<file path="config.mk">
export PLATFORM = ihp-sg13g2
export DESIGN_NAME = irq_controller_flat
export DESIGN_NICKNAME = d
export VERILOG_FILES = /design/src/rtl/irq_controller_if.sv /design/src/rtl/irq_controller.sv /design/src/flat_wrapper.sv
export SDC_FILE = /design/constraint.sdc
export NUM_CORES = 1
export LEC_CHECK = 0
export BUFFER_PORTS_ARGS = -buffer_cell sg13g2_buf_2
export CAP_MARGIN = 20
export CORE_UTILIZATION = 45
export DETAILED_ROUTE_END_ITERATION = 7
export PLACE_DENSITY = 0.78
export SYNTH_ARGS = -nofsm -noshare
export SYNTH_HDL_FRONTEND = slang
export SYNTH_SLANG_ARGS = --single-unit
</file>
<file path="constraint.sdc">
create_clock -name clk -period 3.3 [get_ports clk]
set_input_delay 0.33 -clock clk [delete_from_list [all_inputs] [get_ports clk]]
set_output_delay 0.33 -clock clk [all_outputs]
set_load 0.03 [all_outputs]
</file>
<file path="src/rtl/irq_controller_if.sv">
// Register bus shared with the system timer: address/data/strobes plus registered read data.
interface irq_controller_if;
    logic [31:0] address;
    logic [31:0] data_in;
    logic        wr;
    logic        rd;
    logic [31:0] data_out;

    modport master (output address, output data_in, output wr, output rd, input data_out);
    modport slave  (input address, input data_in, input wr, input rd, output data_out);
endinterface

</file>
<file path="src/rtl/irq_controller.sv">
// Interrupt controller: latches rising edges of the source lines, masks and prioritises them,
// and raises a single request with the in-service source index to the core.
//
// state   | meaning
// IDLE    | no request; arbitrate the active sources each cycle
// ACTIVE  | irq=1 for the latched irq_id until it is acked, masked or globally disabled
// RECOVER | one forced low cycle of irq; re-arbitrates so the next request follows at once
module irq_controller #(
    parameter int          NUM_SOURCES  = 8,
    parameter logic [31:0] MASK_ADDR    = 32'h80000010,
    parameter logic [31:0] PENDING_ADDR = 32'h80000011,
    parameter logic [31:0] ACK_ADDR     = 32'h80000012,
    parameter logic [31:0] ENABLE_ADDR  = 32'h80000013
) (
    input  logic                   clk,
    input  logic                   reset,
    irq_controller_if.slave        bus,
    input  logic [NUM_SOURCES-1:0] irq_sources,
    output logic                   irq,
    output logic [4:0]             irq_id
);

    localparam logic [1:0] IDLE    = 2'd0;
    localparam logic [1:0] ACTIVE  = 2'd1;
    localparam logic [1:0] RECOVER = 2'd2;

    logic [1:0]             state, state_nx;
    logic [4:0]             id_nx;
    logic [NUM_SOURCES-1:0] src_q;
    logic [NUM_SOURCES-1:0] pending, pending_nx;
    logic [NUM_SOURCES-1:0] mask, mask_nx;
    logic                   global_en, en_nx;
    logic [NUM_SOURCES-1:0] edge_v, ack_v, active;
    logic [4:0]             win_id;
    logic                   keep;
    logic [31:0]            pend_w, mask_w, rd_data;

    always_comb begin
        edge_v = irq_sources & ~src_q;
        ack_v  = '0;
        if (bus.wr && bus.address == ACK_ADDR)
            ack_v = bus.data_in[NUM_SOURCES-1:0];
        // A new edge overrides an ack of the same bit.
        pending_nx = (pending & ~ack_v) | edge_v;

        mask_nx = mask;
        if (bus.wr && bus.address == MASK_ADDR)
            mask_nx = bus.data_in[NUM_SOURCES-1:0];
        en_nx = global_en;
        if (bus.wr && bus.address == ENABLE_ADDR)
            en_nx = bus.data_in[0];

        active = global_en ? (pending & mask) : '0;
        win_id = '0;
        for (int i = NUM_SOURCES - 1; i >= 0; i--)
            if (active[i])
                win_id = 5'(i);

        // Exit is judged on the post-write values so irq drops the cycle after the ack/mask write.
        pend_w = '0;
        pend_w[NUM_SOURCES-1:0] = pending_nx;
        mask_w = '0;
        mask_w[NUM_SOURCES-1:0] = mask_nx;
        keep = pend_w[irq_id] & mask_w[irq_id] & en_nx;

        state_nx = state;
        id_nx    = irq_id;
        case (state)
            IDLE, RECOVER: begin
                state_nx = IDLE;
                if (active != '0) begin
                    state_nx = ACTIVE;
                    id_nx    = win_id;
                end
            end
            ACTIVE: begin
                if (!keep)
                    state_nx = RECOVER;
            end
            default: state_nx = IDLE;
        endcase

        rd_data = '0;
        if (bus.address == MASK_ADDR)
            rd_data[NUM_SOURCES-1:0] = mask;
        else if (bus.address == PENDING_ADDR)
            rd_data[NUM_SOURCES-1:0] = pending;
        else if (bus.address == ENABLE_ADDR)
            rd_data[0] = global_en;
    end

    always_ff @(posedge clk or posedge reset) begin
        if (reset) begin
            state        <= IDLE;
            irq_id       <= '0;
            src_q        <= '0;
            pending      <= '0;
            mask         <= '0;
            global_en    <= 1'b0;
            bus.data_out <= '0;
        end else begin
            state     <= state_nx;
            irq_id    <= id_nx;
            src_q     <= irq_sources;
            pending   <= pending_nx;
            mask      <= mask_nx;
            global_en <= en_nx;
            if (bus.rd)
                bus.data_out <= rd_data;
        end
    end

    assign irq = (state == ACTIVE);

endmodule

</file>
<file path="src/flat_wrapper.sv">
// flat-port wrapper written by rule: the top's interface ports become plain ports
module irq_controller_flat 
#(
    parameter int          NUM_SOURCES  = 8,
    parameter logic [31:0] MASK_ADDR    = 32'h80000010,
    parameter logic [31:0] PENDING_ADDR = 32'h80000011,
    parameter logic [31:0] ACK_ADDR     = 32'h80000012,
    parameter logic [31:0] ENABLE_ADDR  = 32'h80000013
)
  (clk, reset, irq_sources, irq, irq_id, bus_address, bus_data_in, bus_wr, bus_rd, bus_data_out);
  irq_controller_if bus_i ();
  input  logic clk;
  input  logic reset;
  input  logic [NUM_SOURCES-1:0] irq_sources;
  output logic irq;
  output logic [4:0] irq_id;
  input wire logic [$bits(bus_i.address)-1:0] bus_address;
  input wire logic [$bits(bus_i.data_in)-1:0] bus_data_in;
  input wire logic [$bits(bus_i.wr)-1:0] bus_wr;
  input wire logic [$bits(bus_i.rd)-1:0] bus_rd;
  output wire logic [$bits(bus_i.data_out)-1:0] bus_data_out;
  assign bus_i.address = bus_address;
  assign bus_i.data_in = bus_data_in;
  assign bus_i.wr = bus_wr;
  assign bus_i.rd = bus_rd;
  assign bus_data_out = bus_i.data_out;
  irq_controller #(.NUM_SOURCES(NUM_SOURCES), .MASK_ADDR(MASK_ADDR), .PENDING_ADDR(PENDING_ADDR), .ACK_ADDR(ACK_ADDR), .ENABLE_ADDR(ENABLE_ADDR)) u_core (.clk(clk), .reset(reset), .bus(bus_i), .irq_sources(irq_sources), .irq(irq), .irq_id(irq_id));
endmodule
</file>
### Yosys cells after proc, flatten, opt, wreduce, memory -nomap -nowiden

Cells that the tools add are included.

* register bits after elaboration: 40
* output and inout port bits: 38

* order comparisons: 1
* equal/unequal tests: 7
* multiplexer cells: 23
* bitwise logic cells: 8
* reductions and logical operators: 7

Operator list (number)
* $eq 32x32->1 const B: 4
* $mux 8: 4
* $and 8x8->8: 3
* $mux 3: 8
* $not 8->8: 2
* $bmux 1 s5: 2
* $or 8x8->8: 1
* $reduce_bool 8->1: 1
* $mux 7: 1
* $lt 5x6->1 const B: 1
* $mux 1: 6
* $pmux 2 s2: 1
* $logic_and 1x1->1: 3
* $and 1x1->1: 2
* $eq 2x1->1 const B: 1
* $eq 2x2->1 const B: 1
* $logic_not 2->1: 1
* $mux 2: 1
* $ne 2x2->1 const B: 1
* $reduce_and 2->1: 1
* $reduce_or 2->1: 1

### Depth between registers and ports, before layout

Gate-level depths: netlist of the first run.

* depth after elaboration: 12
* mapped depth: 10

### Worst setup path after synthesis of the first run

OpenSTA, ideal clock, no wires.

* path kind: input-to-reg
* from: input port bus_address[10]
* to: register u_core.state[0]
* setup time: 119 ps
* arrival time: 1503 ps
* data required time: 3181 ps
* slack: 1678 ps
* stages on the path: 10
* path buffers: 2
* path through: or4_1 nor4_2 nand4_1 buf_4 buf_16 o21ai_1 a221oi_1 nor4_2 a21oi_2 a21o_1

* word-level cells in the longest chain between the ends: 11
* elaborated cells on any way between the ends: 19
* those cells by class: 4 x eq/ne; 7 x mux; 5 x bitwise; 3 x reduce/logical

Ends and longest elaborated chain
* start, declared: line flat_wrapper.sv:17 `input wire logic [$bits(bus_i.address)-1:0] bus_address;`
* $eq 32x32->1: line irq_controller.sv:41 `if (bus.wr && bus.address == ACK_ADDR)`
* $logic_and 1x1->1: line irq_controller.sv:41
* $mux 8: line irq_controller.sv:41
* $not 8->8: line irq_controller.sv:44 `pending_nx = (pending & ~ack_v) | edge_v;`
* $and 8x8->8: line irq_controller.sv:44
* $or 8x8->8: line irq_controller.sv:44
* $bmux 1 s5: line irq_controller.sv:64 `keep = pend_w[irq_id] & mask_w[irq_id] & en_nx;`
* $mux 1 (implied by the code): line irq_controller.sv:64
* $and 1x1->1: line irq_controller.sv:64
* $and 1x1->1 *: line irq_controller.sv:64
* $ne 2x2->1 (no source line) *
* end signal, assigned: line irq_controller.sv:102 `state <= state_nx;`
* end, declared: line irq_controller.sv:27 `logic [1:0] state, state_nx;`

Mark *: on every way between the ends. The rest lies on a longest branch, timed or not. The select of a mux whose other input is x is not followed.
A chain may end at the register's enable or synchronous reset.

### Worst setup path in the final report of the first run

Ends and elaborated chain as after synthesis.

==> results.tsv, run 1 <==
metric	value	unit
hp-class	input pin to flop	
cts_tree	done	
chipHeight	126	um
report.final.hold_viol_count	0	
finClkSkew	0.00566	ns
nWellTaps	0	
dp.cells	298	
fp.dieW	126	um
netlist_top_cells_area	dfrbpq_1 (50%), a22oi_1 (6.1%), buf_1 (5.2%)	
metal2Wirelength	3.72	mm
final_nets	385	
critPathLaunch	bus_address[10]	
crit_slowest_cell	nand4_1	
end_kind	flop	
stdcell_count	309	
yosysTopAreaCell	dfrbpq_1	
highest_layer	Metal5	
clock_path_buffers	2	
r2r-start	u_core.irq_id[0]$_DFFE_PP0P_	
synth_warnings	1	
slowest_delay	0.23	ns
worstSetupPathType	input pin to flop	
grt.overflow.total	0	
setup_viol	0	
grt_use_total	7.02	%
dp_hpwl	6.28	mm
clock-sinks	38	
io_pins	114	
dieArea	16000	um^2
synth_cell_type_count	30	
peakVddDrop	1730	uV
crit_required	3.42	ns
p_per_area	203	nW/um^2
drt_wl_total	7.80	mm
multiInputGateArea	1460	um^2
period_needed	1.91	ns
vias_per_cell	5.84	
grt_pass1_wl	12.2	mm
postCtsHoldBufs	0	
vias	1805	
path_clk_slew	0.04	ns
wl_metal4	297	um
wl_per_cell	25.2	um
place_congestion	0.560	
cp_max_fo	8	
antenna_found_initial	0	
io_buffer_count	63	
synth_area	3760	um^2
final_area	4410	um^2
synth_top_area_share	49.6	%
area_growth	17.2	%
drive_above_1_share	26.5	%
avgSynthCellArea	16.1	um^2
synth-seq-cells	38	
dr.pass1.iters	4	
cts_max_level	3	
yosysMostFrequentCell	dfrbpq_1	
cts_resized	0	
grt_pass1_vias	1942	
max_freq	522	MHz
ys_seq_area_share	49.6	%
coreArea	7890	um^2
start_util	47.6	%
worst_pin_slew	0.386	ns
synth_ff_type	dfrbpq_1	
post-route-drc-count	0	
cp_top_family	simple AND/OR/NAND/NOR gates	
wl_metal3	3.77	mm
fp-row-count	23	
drv_slew	0	
n_antenna_cell	0	
post-cts-setup-buffer-count	0	
placed_cell_area	4260	um^2
status	finished, final reports clean	
rsz0062_at_grt	false	
drt_iter0_markers	175	
cts-buffers-inserted	9	
syn_inst	233	
setup_tns	0	ns
max_cap_viol_count	0	
startpoint_type	input pin	
relSlewSlack	84.6	%
cp_cell_sequence	buf_2 -> or4_1 -> nor4_2 -> nand4_1 -> buf_1 -> buf_1 -> nor4_2 -> nor3_1 -> a221oi_1 -> nor3_2 -> a21o_1	
p_leak	238	nW
cp.arrival	2.03	ns
finalCritPeriodShare	58.0	%
insertion_delay	0.23	ns
netlist_top_cells_count	dfrbpq_1 (38), buf_1 (27), a22oi_1 (21), inv_1 (21), nand2_1 (17)	
ant_nets	0	
holdCritStartpoint	irq_sources[7]	
seq_area	1860	um^2
nFillCells	438	
path_buf_inv	3	
grt_max_degree	9	
drv_fanout	0	
power.total	0.893	mW
clock-root-buffer	buf_4	
[cells by family (layout without fill, tap and decap cells)]
family / after synthesis / count (layout) / share of synthesized area, %
compound gates: 61 / 61 / 17.1
simple gates: 75 / 75 / 19.4
buf+inv: 53 / 104 / 11.3
other cells: 1 / 26 / 0.193
mux: 5 / 5 / 2.41
flops: 38 / 38 / 49.6
[cell type report]
class | count | share of cell area [%]
Clock inverter | 2 | 0.247
Sequential cell | 38 | 42.3
Timing Repair Buffer | 72 | 14.5
Inverter | 21 | 2.59
Clock buffer | 9 | 2.97
Multi-Input combinational cell | 141 | 33.2
Tie cell | 26 | 4.28
[worst paths after layout]
| kind | to | slack [ns] | depth (start not counted) |
|---|---|---|---|
| hold / removal | u_core.src_q[7]$_DFF_PP0_ | 0.19 | 1 |
| max in group asynchronous | u_core.src_q[4]$_DFF_PP0_ | 2.37 | 4 |
| min in group asynchronous | u_core.irq_id[2]$_DFFE_PP0P_ | 0.38 | 2 |
| setup / recovery | u_core.state[0]$_DFFE_PP0P_ | 1.39 | 11 |
| hold reg to reg | u_core.bus.data_out[2]$_DFFE_PP0P_ | 0.30 | 2 |
| setup reg to reg | u_core.state[0]$_DFFE_PP0P_ | 2.25 | 5 |
[state kept, by name, indices dropped and copies added, names as in the netlist]
| register | flops |
|---|---|
| u_core.mask | 8 |
| u_core.pending | 8 |
| u_core.irq_id | 3 |
| u_core.src_q | 8 |
| u_core.bus.data_out | 8 |
| u_core.state | 2 |
| u_core.global_en | 1 |
[power by group]
part	switching, mW	internal (mW)
registers	0.00218	0.614
clock network	0.102	0.102
logic	0.0483	0.0250
[per-layer routing]
layer   global-route usage [%]  vias to the layer above
Metal1                       -                      956
Metal2                    16.0                      796
Metal5                       0                        -
Metal4                   0.536                        2
Metal3                    12.0                       51
[metrics by stage]
step / utilization [%] / hold slack, ns / setup WS [ns]
final: 55.9 / 0.194 / 1.39
after global routing: 55.9 / 0.166 / 1.26
after CTS: 55.9 / 0.184 / 1.40
after detailed placement: 54.1 / 0.289 / 1.16
after global placement: 54.1 / 0.291 / 1.16
after floorplan: - / 0.288 / 1.68
[layout by cell type, fill, tap and decap left out]
| cell type | netlist | layout |
|---|---|---|
| nand3_1 | 8 | 8 |
| nor4_2 | 4 | 4 |
| nor3_2 | 3 | 3 |
| nand2b_1 | 8 | 8 |
| nand2_2 | 2 | 2 |
| o21ai_1 | 14 | 14 |
| a22oi_1 | 21 | 21 |
| dfrbpq_1 | 38 | 38 |
| and2_1 | 3 | 3 |
| mux2_1 | 5 | 5 |
| and4_1 | 1 | 1 |
| nor2_1 | 15 | 15 |
| nor2b_1 | 3 | 3 |
| a21o_1 | 2 | 2 |
| buf_4 | 1 | 9 |
| inv_1 | 21 | 23 |
| buf_1 | 27 | 9 |
| nand4_1 | 2 | 2 |
| nand2_1 | 17 | 17 |
| buf_2 | 1 | 63 |
| a221oi_1 | 7 | 7 |
| nor3_1 | 2 | 2 |
| tielo | 1 | 26 |
| or4_1 | 3 | 3 |
| a21oi_2 | 1 | 1 |
| a21oi_1 | 16 | 16 |
| or2_1 | 1 | 1 |
| nor4_1 | 3 | 3 |
No activity file was read; power rests on OpenSTA's default activity.
==> inputs of run 2 (changes only) <==
- clock period: 3.3 -> 1.9 ns (I/O delays scaled with it)
==> run 2 against run 1 <==
  * Die area unchanged
  * Cell area up 0.49%
  * Clock power up 74%
  * Non-clock buffer count up 2
  * Clock skew about the same
  * Power up 74%
  * Register-to-register slack worse by 1.4 ns
  * Critical path type unchanged
  * Highest routed layer unchanged
==> results.tsv, run 2 (synthesis results as in run 1) <==
metric	value	unit	change
power_switching	0.267	mW	+75%
dieArea	16000	um^2	unchanged
io_buffer_count	63		unchanged
metal3_usage	11.6	%	-0.41 points
hp-class	input pin to flop		
start_util	47.6	%	unchanged
gr-usage-metal2	16.9	%	+0.86 points
clock_path_buffers	2		unchanged
chipHeight	126	um	unchanged
post-cts-setup-buffer-count	0		unchanged
final_nets	387		+0.52%
area_growth	17.8	%	
worst_pin_slew	0.254	ns	-0.132 ns
timing.hold.ws	0.0510	ns	-0.143 ns
io_pins	114		unchanged
relSlewSlack	89.9	%	+5.3 points
coreArea	7890	um^2	unchanged
n_antenna_cell	0		unchanged
rrSetupSlack	0.86	ns	-1.39 ns
dr.pass1.iters	4		unchanged
drv_slew	0		unchanged
min_path_cells	1		unchanged
grt_use_total	7.09	%	+0.071 points
cts-buffers-inserted	9		unchanged
dp_hpwl	6.39	mm	+1.8%
cts_max_level	3		unchanged
end_kind	flop		
grtUsagemetal4	0.536	%	unchanged
power_frac_clock	22.8	%	about the same
drive_above_1_share	26.7	%	+0.15 points
max_cap_viol_count	0		unchanged
vias_per_cell	5.81		-0.48%
r2r-start	u_core.irq_id[0]$_DFFE_PP0P_		
vias	1808		+0.17%
holdCritStartpoint	irq_sources[1]		
rsz0062_at_grt	false		
layout_commonest_cell	buf_2		
drt_iter0_markers	102		-42%
grt_pass1_wl	12.2	mm	unchanged
worstSetupPathType	input pin to flop		
post-route-drc-count	0		unchanged
internal_power	1.29	mW	+74%
cp_max_fo	8		unchanged
finalCritPeriodShare	79.7	%	
final_cell_mix	buf_2 (63), dfrbpq_1 (38), tielo (26)		
startpoint_type	input pin		
setup_tns	0	ns	unchanged
cp.arrival	1.63	ns	-0.40 ns
clock-root-buffer	buf_4		
power_frac_seq	68.9	%	about the same
stdcell_count	311		+0.65%
grt.overflow.total	0		unchanged
p_per_area	351	nW/um^2	+73%
postCtsHoldBufs	0		unchanged
p_leak	235	nW	-1.2%
rr_endpoint	u_core.state[0]$_DFFE_PP0P_		
period_needed	1.51	ns	
hold_end	u_core.src_q[1]$_DFF_PP0_		
antenna_found_initial	0		unchanged
peakVddDrop	2900	uV	+68%
grt_busiest_layer	Metal2		
crit_required	2.02	ns	-1.40 ns
ant_nets	0		unchanged
fp.dieW	126	um	unchanged
dp.cells	300		+0.67%
finClkSkew	0.00535	ns	-0.000308 ns
insertion_delay	0.23	ns	about the same
clock-sinks	38		unchanged
status	finished, final reports clean		
cts_resized	0		unchanged
report.final.hold_viol_count	0		unchanged
setup_viol	0		unchanged
nWellTaps	0		unchanged
path_clk_slew	0.04	ns	about the same
drv_fanout	0		unchanged
max_freq	661	MHz	
grt_max_degree	9		unchanged
switching_share	17.2	%	+0.13 points
wl_per_cell	25.5	um	+1.1%
place_congestion	0.560		about the same
r2r_cells	5		unchanged
grt_pass1_vias	1989		+2.4%
cts_tree	done		
power_frac_comb	8.3	%	about the same
fp-row-count	23		unchanged
drt_wl_total	7.94	mm	+1.8%
==> run 2: power groups by stage <==
stage / logic [mW] / clock network (mW) / registers (mW)
2_1_floorplan: 0.0712 / 0 / 1.09
5_1_grt: 0.140 / 0.400 / 1.07
3_3_place_gp: 0.123 / 0 / 1.08
3_5_place_dp: 0.126 / 0 / 1.08
6_report: 0.129 / 0.354 / 1.07
4_1_cts: 0.127 / 0.358 / 1.07
==> run 2: per-stage QoR <==
stage	power [mW]	util (%)	worst slack, ns	area (um^2)
CTS	1.56	56.1	0.399	4430
detailed placement	1.21	54.3	0.165	4290
global placement	1.20	54.3	0.174	4290
finish	1.55	56.1	0.386	4430
global route	1.61	56.1	0.277	4430
floorplan	1.16	-	0.418	3940
==> run 2: critical path: stages <==
cell and delay (ns):
buf_2 0.06, or4_1 0.21, nor4_2 0.14, nand4_1 0.15, buf_4 0.13, buf_1 0.13
o21ai_1 0.15, a221oi_1 0.14, nor4_2 0.15, a21oi_2 0.06, a21o_1 0.11
==> run 2: worst max-delay path by stage <==
stage | startpoint | slack [ns] | to | depth (start not counted)
after global routing | bus_address[10] | 0.28 | u_core.state[0]$_DFFE_PP0P_ | 11
after CTS | bus_address[10] | 0.40 | u_core.state[0]$_DFFE_PP0P_ | 11
after floorplan | bus_address[10] | 0.42 | u_core.state[0]$_DFFE_PP0P_ | 10
after global placement | bus_address[10] | 0.17 | u_core.state[0]$_DFFE_PP0P_ | 11
final | bus_address[10] | 0.39 | u_core.state[0]$_DFFE_PP0P_ | 11
after detailed placement | bus_address[10] | 0.16 | u_core.state[0]$_DFFE_PP0P_ | 11
==> run 2: area by class of cell <==
type                            instances  area (um^2)
Timing Repair Buffer                   74          659
Clock inverter                          2         10.9
Inverter                               21          114
Multi-Input combinational cell        141         1460
Clock buffer                            9          131
Tie cell                               26          189
Sequential cell                        38         1860
Fill cell                             443         3460
==> run 2: metal layers <==
layer | wire length (um) | share of wire (%)
Metal4 | 264 | 3.3
Metal3 | 3740 | 47
Metal2 | 3920 | 49
Metal5 | 14 | 0.18
==> inputs of run 3 (changes only) <==
- clock period: 1.9 -> 1.45 ns (I/O delays scaled with it)
==> run 3 against run 2 <==
  * Sequential power grew 31%
  * Setup slack lost 0.35 ns
  * Via count grew 9.5%
  * First-iteration DRC count shrank 6.9%
  * Clock skew is essentially flat
  * Die area is the same
  * Power grew 32%
  * Non-clock buffer count grew 37
  * Combinational power grew 45%
  * Cell count grew 12%
  * Critical path depth is the same
  * Largest cell class unchanged
  * Highest routed layer unchanged
==> results.tsv, run 3 (synthesis results as in run 1) <==
metric	value	unit	change
p_leak	213	nW	-9.3%
rrSetupSlack	0.42	ns	-0.44 ns
holdCritStartpoint	bus_data_in[1]		
rsz0062_at_grt	true		
hp-class	input pin to flop		
clock-root-buffer	buf_4		
max_cap_viol_count	0		unchanged
r2r-start	u_core.irq_id[0]$_DFFE_PP0P_		
grt_use_total	7.40	%	+0.30 points
crit_top_cell	nor4_2		
wl_metal4	376	um	+42%
ant_nets	0		unchanged
drive_above_1_share	26.4	%	-0.25 points
crit_required	1.56	ns	-0.46 ns
grt.overflow.total	0		unchanged
worst_pin_slew	0.216	ns	-0.0379 ns
wl_metal3	3.88	mm	+3.7%
report.final.hold_viol_count	0		unchanged
wl_per_cell	23.9	um	-6.2%
antenna_found_initial	0		unchanged
area_growth	30.3	%	
cp_cell_sequence	buf_8 -> or4_1 -> nor4_2 -> nand4_1 -> buf_4 -> buf_2 -> nor4_2 -> nor3_1 -> a221oi_1 -> nor3_2 -> a21o_1		
cts_tree	done		
drt_iter0_markers	95		-6.9%
power.total	2.05	mW	+32%
cts-buffers-inserted	9		unchanged
place_congestion	0.560		about the same
finalCritPeriodShare	97.7	%	
cts_max_level	3		unchanged
post-route-drc-count	0		unchanged
start_util	47.6	%	unchanged
chipHeight	126	um	unchanged
n_antenna_cell	0		unchanged
layout_commonest_cell	buf_2		
timing.hold.ws	0.109	ns	+0.0580 ns
grt_pass1_vias	2007		+0.90%
nWellTaps	0		unchanged
cp.arrival	1.53	ns	-0.10 ns
nFillCells	423		-4.5%
coreArea	7890	um^2	unchanged
finish.utilization	62.1	%	+5.9 points
cp_max_fo	5		-3
vias_per_cell	5.69		-2.1%
cp_top_family	simple AND/OR/NAND/NOR gates		
drv_slew	0		unchanged
final_nets	424		+9.6%
grt_max_degree	9		unchanged
crit_slowest_cell	or4_1		
dp_hpwl	6.69	mm	+4.7%
clock-sinks	38		unchanged
max_freq	706	MHz	
relSlewSlack	91.4	%	+1.5 points
period_needed	1.42	ns	
rr_endpoint	u_core.state[0]$_DFFE_PP0P_		
vias	1980		+9.5%
grt_pass1_wl	12.8	mm	+5.2%
fp-row-count	23		unchanged
setup_viol	0		unchanged
worstSetupPathType	input pin to flop		
slowest_delay	0.21	ns	about the same
r2r_cells	5		unchanged
hold_end	u_core.mask[1]$_DFF_PP0_		
multiInputGateArea	1470	um^2	+0.74%
final_cell_mix	buf_2 (64), dfrbpq_1 (38), buf_1 (31)		
fp.dieW	126	um	unchanged
min_path_cells	3		+2
path_buf_inv	3		unchanged
drv_fanout	0		unchanged
p_per_area	418	nW/um^2	+19%
insertion_delay	0.22	ns	about the same
end_kind	flop		
path_clk_slew	0.04	ns	about the same
clock_path_buffers	2		unchanged
io_pins	114		unchanged
metal2Wirelength	4.01	mm	+2.4%
dr.pass1.iters	4		unchanged
io_buffer_count	63		unchanged
status	finished, final reports clean		
finClkSkew	0.00531	ns	-0.0000411 ns
dieArea	16000	um^2	unchanged
drt_wl_total	8.33	mm	+4.9%
seq_area	1860	um^2	unchanged
startpoint_type	input pin		
peakVddDrop	2490	uV	-14%
-- run 3: cell count changes in the layout (fill, tap and decap cells not counted) --
cell,before,now
buf_1,10,31
dlygate4sd3_1,0,8
buf_8,0,7
buf_2,63,64
nor4_1,3,2
nor4_2,4,5
-- run 3: area by class of cell --
| cell class | count | area share (%) |
|---|---|---|
| inverters | 21 | 2.34 |
| clock inverters | 2 | 0.222 |
| multi-input cells | 141 | 30.1 |
| flip-flops and latches | 38 | 38.0 |
| clock buffers | 9 | 2.67 |
| tie cells | 26 | 3.85 |
| repair buffers | 111 | 22.8 |
-- run 3: metrics by stage --
step	worst slack (ns)	cell area [um^2]	std cells	setup TNS (ns)
after global routing	-0.0416	4900	348	-0.0774
after detailed placement	-0.163	4530	324	-0.349
after floorplan	0.0133	3940	258	0
after CTS	0.0454	4670	335	0
after global placement	-0.142	4530	324	-0.273
final	0.0330	4900	348	0
-- run 3: how the worst max path moves through the flow --
stage                                  end  cells after the start             from
4_1_cts        u_core.state[0]$_DFFE_PP0P_                     11  bus_address[10]
6_report       u_core.state[0]$_DFFE_PP0P_                     11   bus_address[3]
3_5_place_dp   u_core.state[0]$_DFFE_PP0P_                     11  bus_address[10]
2_1_floorplan  u_core.state[0]$_DFFE_PP0P_                     10  bus_address[10]
5_1_grt        u_core.state[0]$_DFFE_PP0P_                     11   bus_address[3]
3_3_place_gp   u_core.state[0]$_DFFE_PP0P_                     10  bus_address[10]
-- run 3: layer usage --
| metal | vias to the layer above | GRT usage, % | share of wire (%) |
|---|---|---|---|
| Metal1 | 1034 | - | - |
| Metal2 | 877 | 17.4 | 48 |
| Metal3 | 62 | 12.5 | 47 |
| Metal4 | 7 | 0.179 | 4.5 |
| Metal5 | - | 0 | 0.70 |
-- run 3: what timing repair did --
item / in CTS / in global routing
hold endpoints to repair: 0 / 8
gates resized for setup: 0 / 6
setup buffers: 0 / 5
hold buffers: 0 / 8
endpoints found under the setup margin: 0 / 2
-- run 3: tightest hold or removal path: stages --
cell and delay [ns]:
buf_2 0.06, nand3_1 0.05, nand2_1 0.04
-- run 3: power by group --
group	total [mW]	switching, mW	internal, mW
Sequential	1.40	0.00540	1.40
Clock	0.457	0.225	0.231
Combinational	0.187	0.113	0.0739
Total	2.05	0.344	1.70
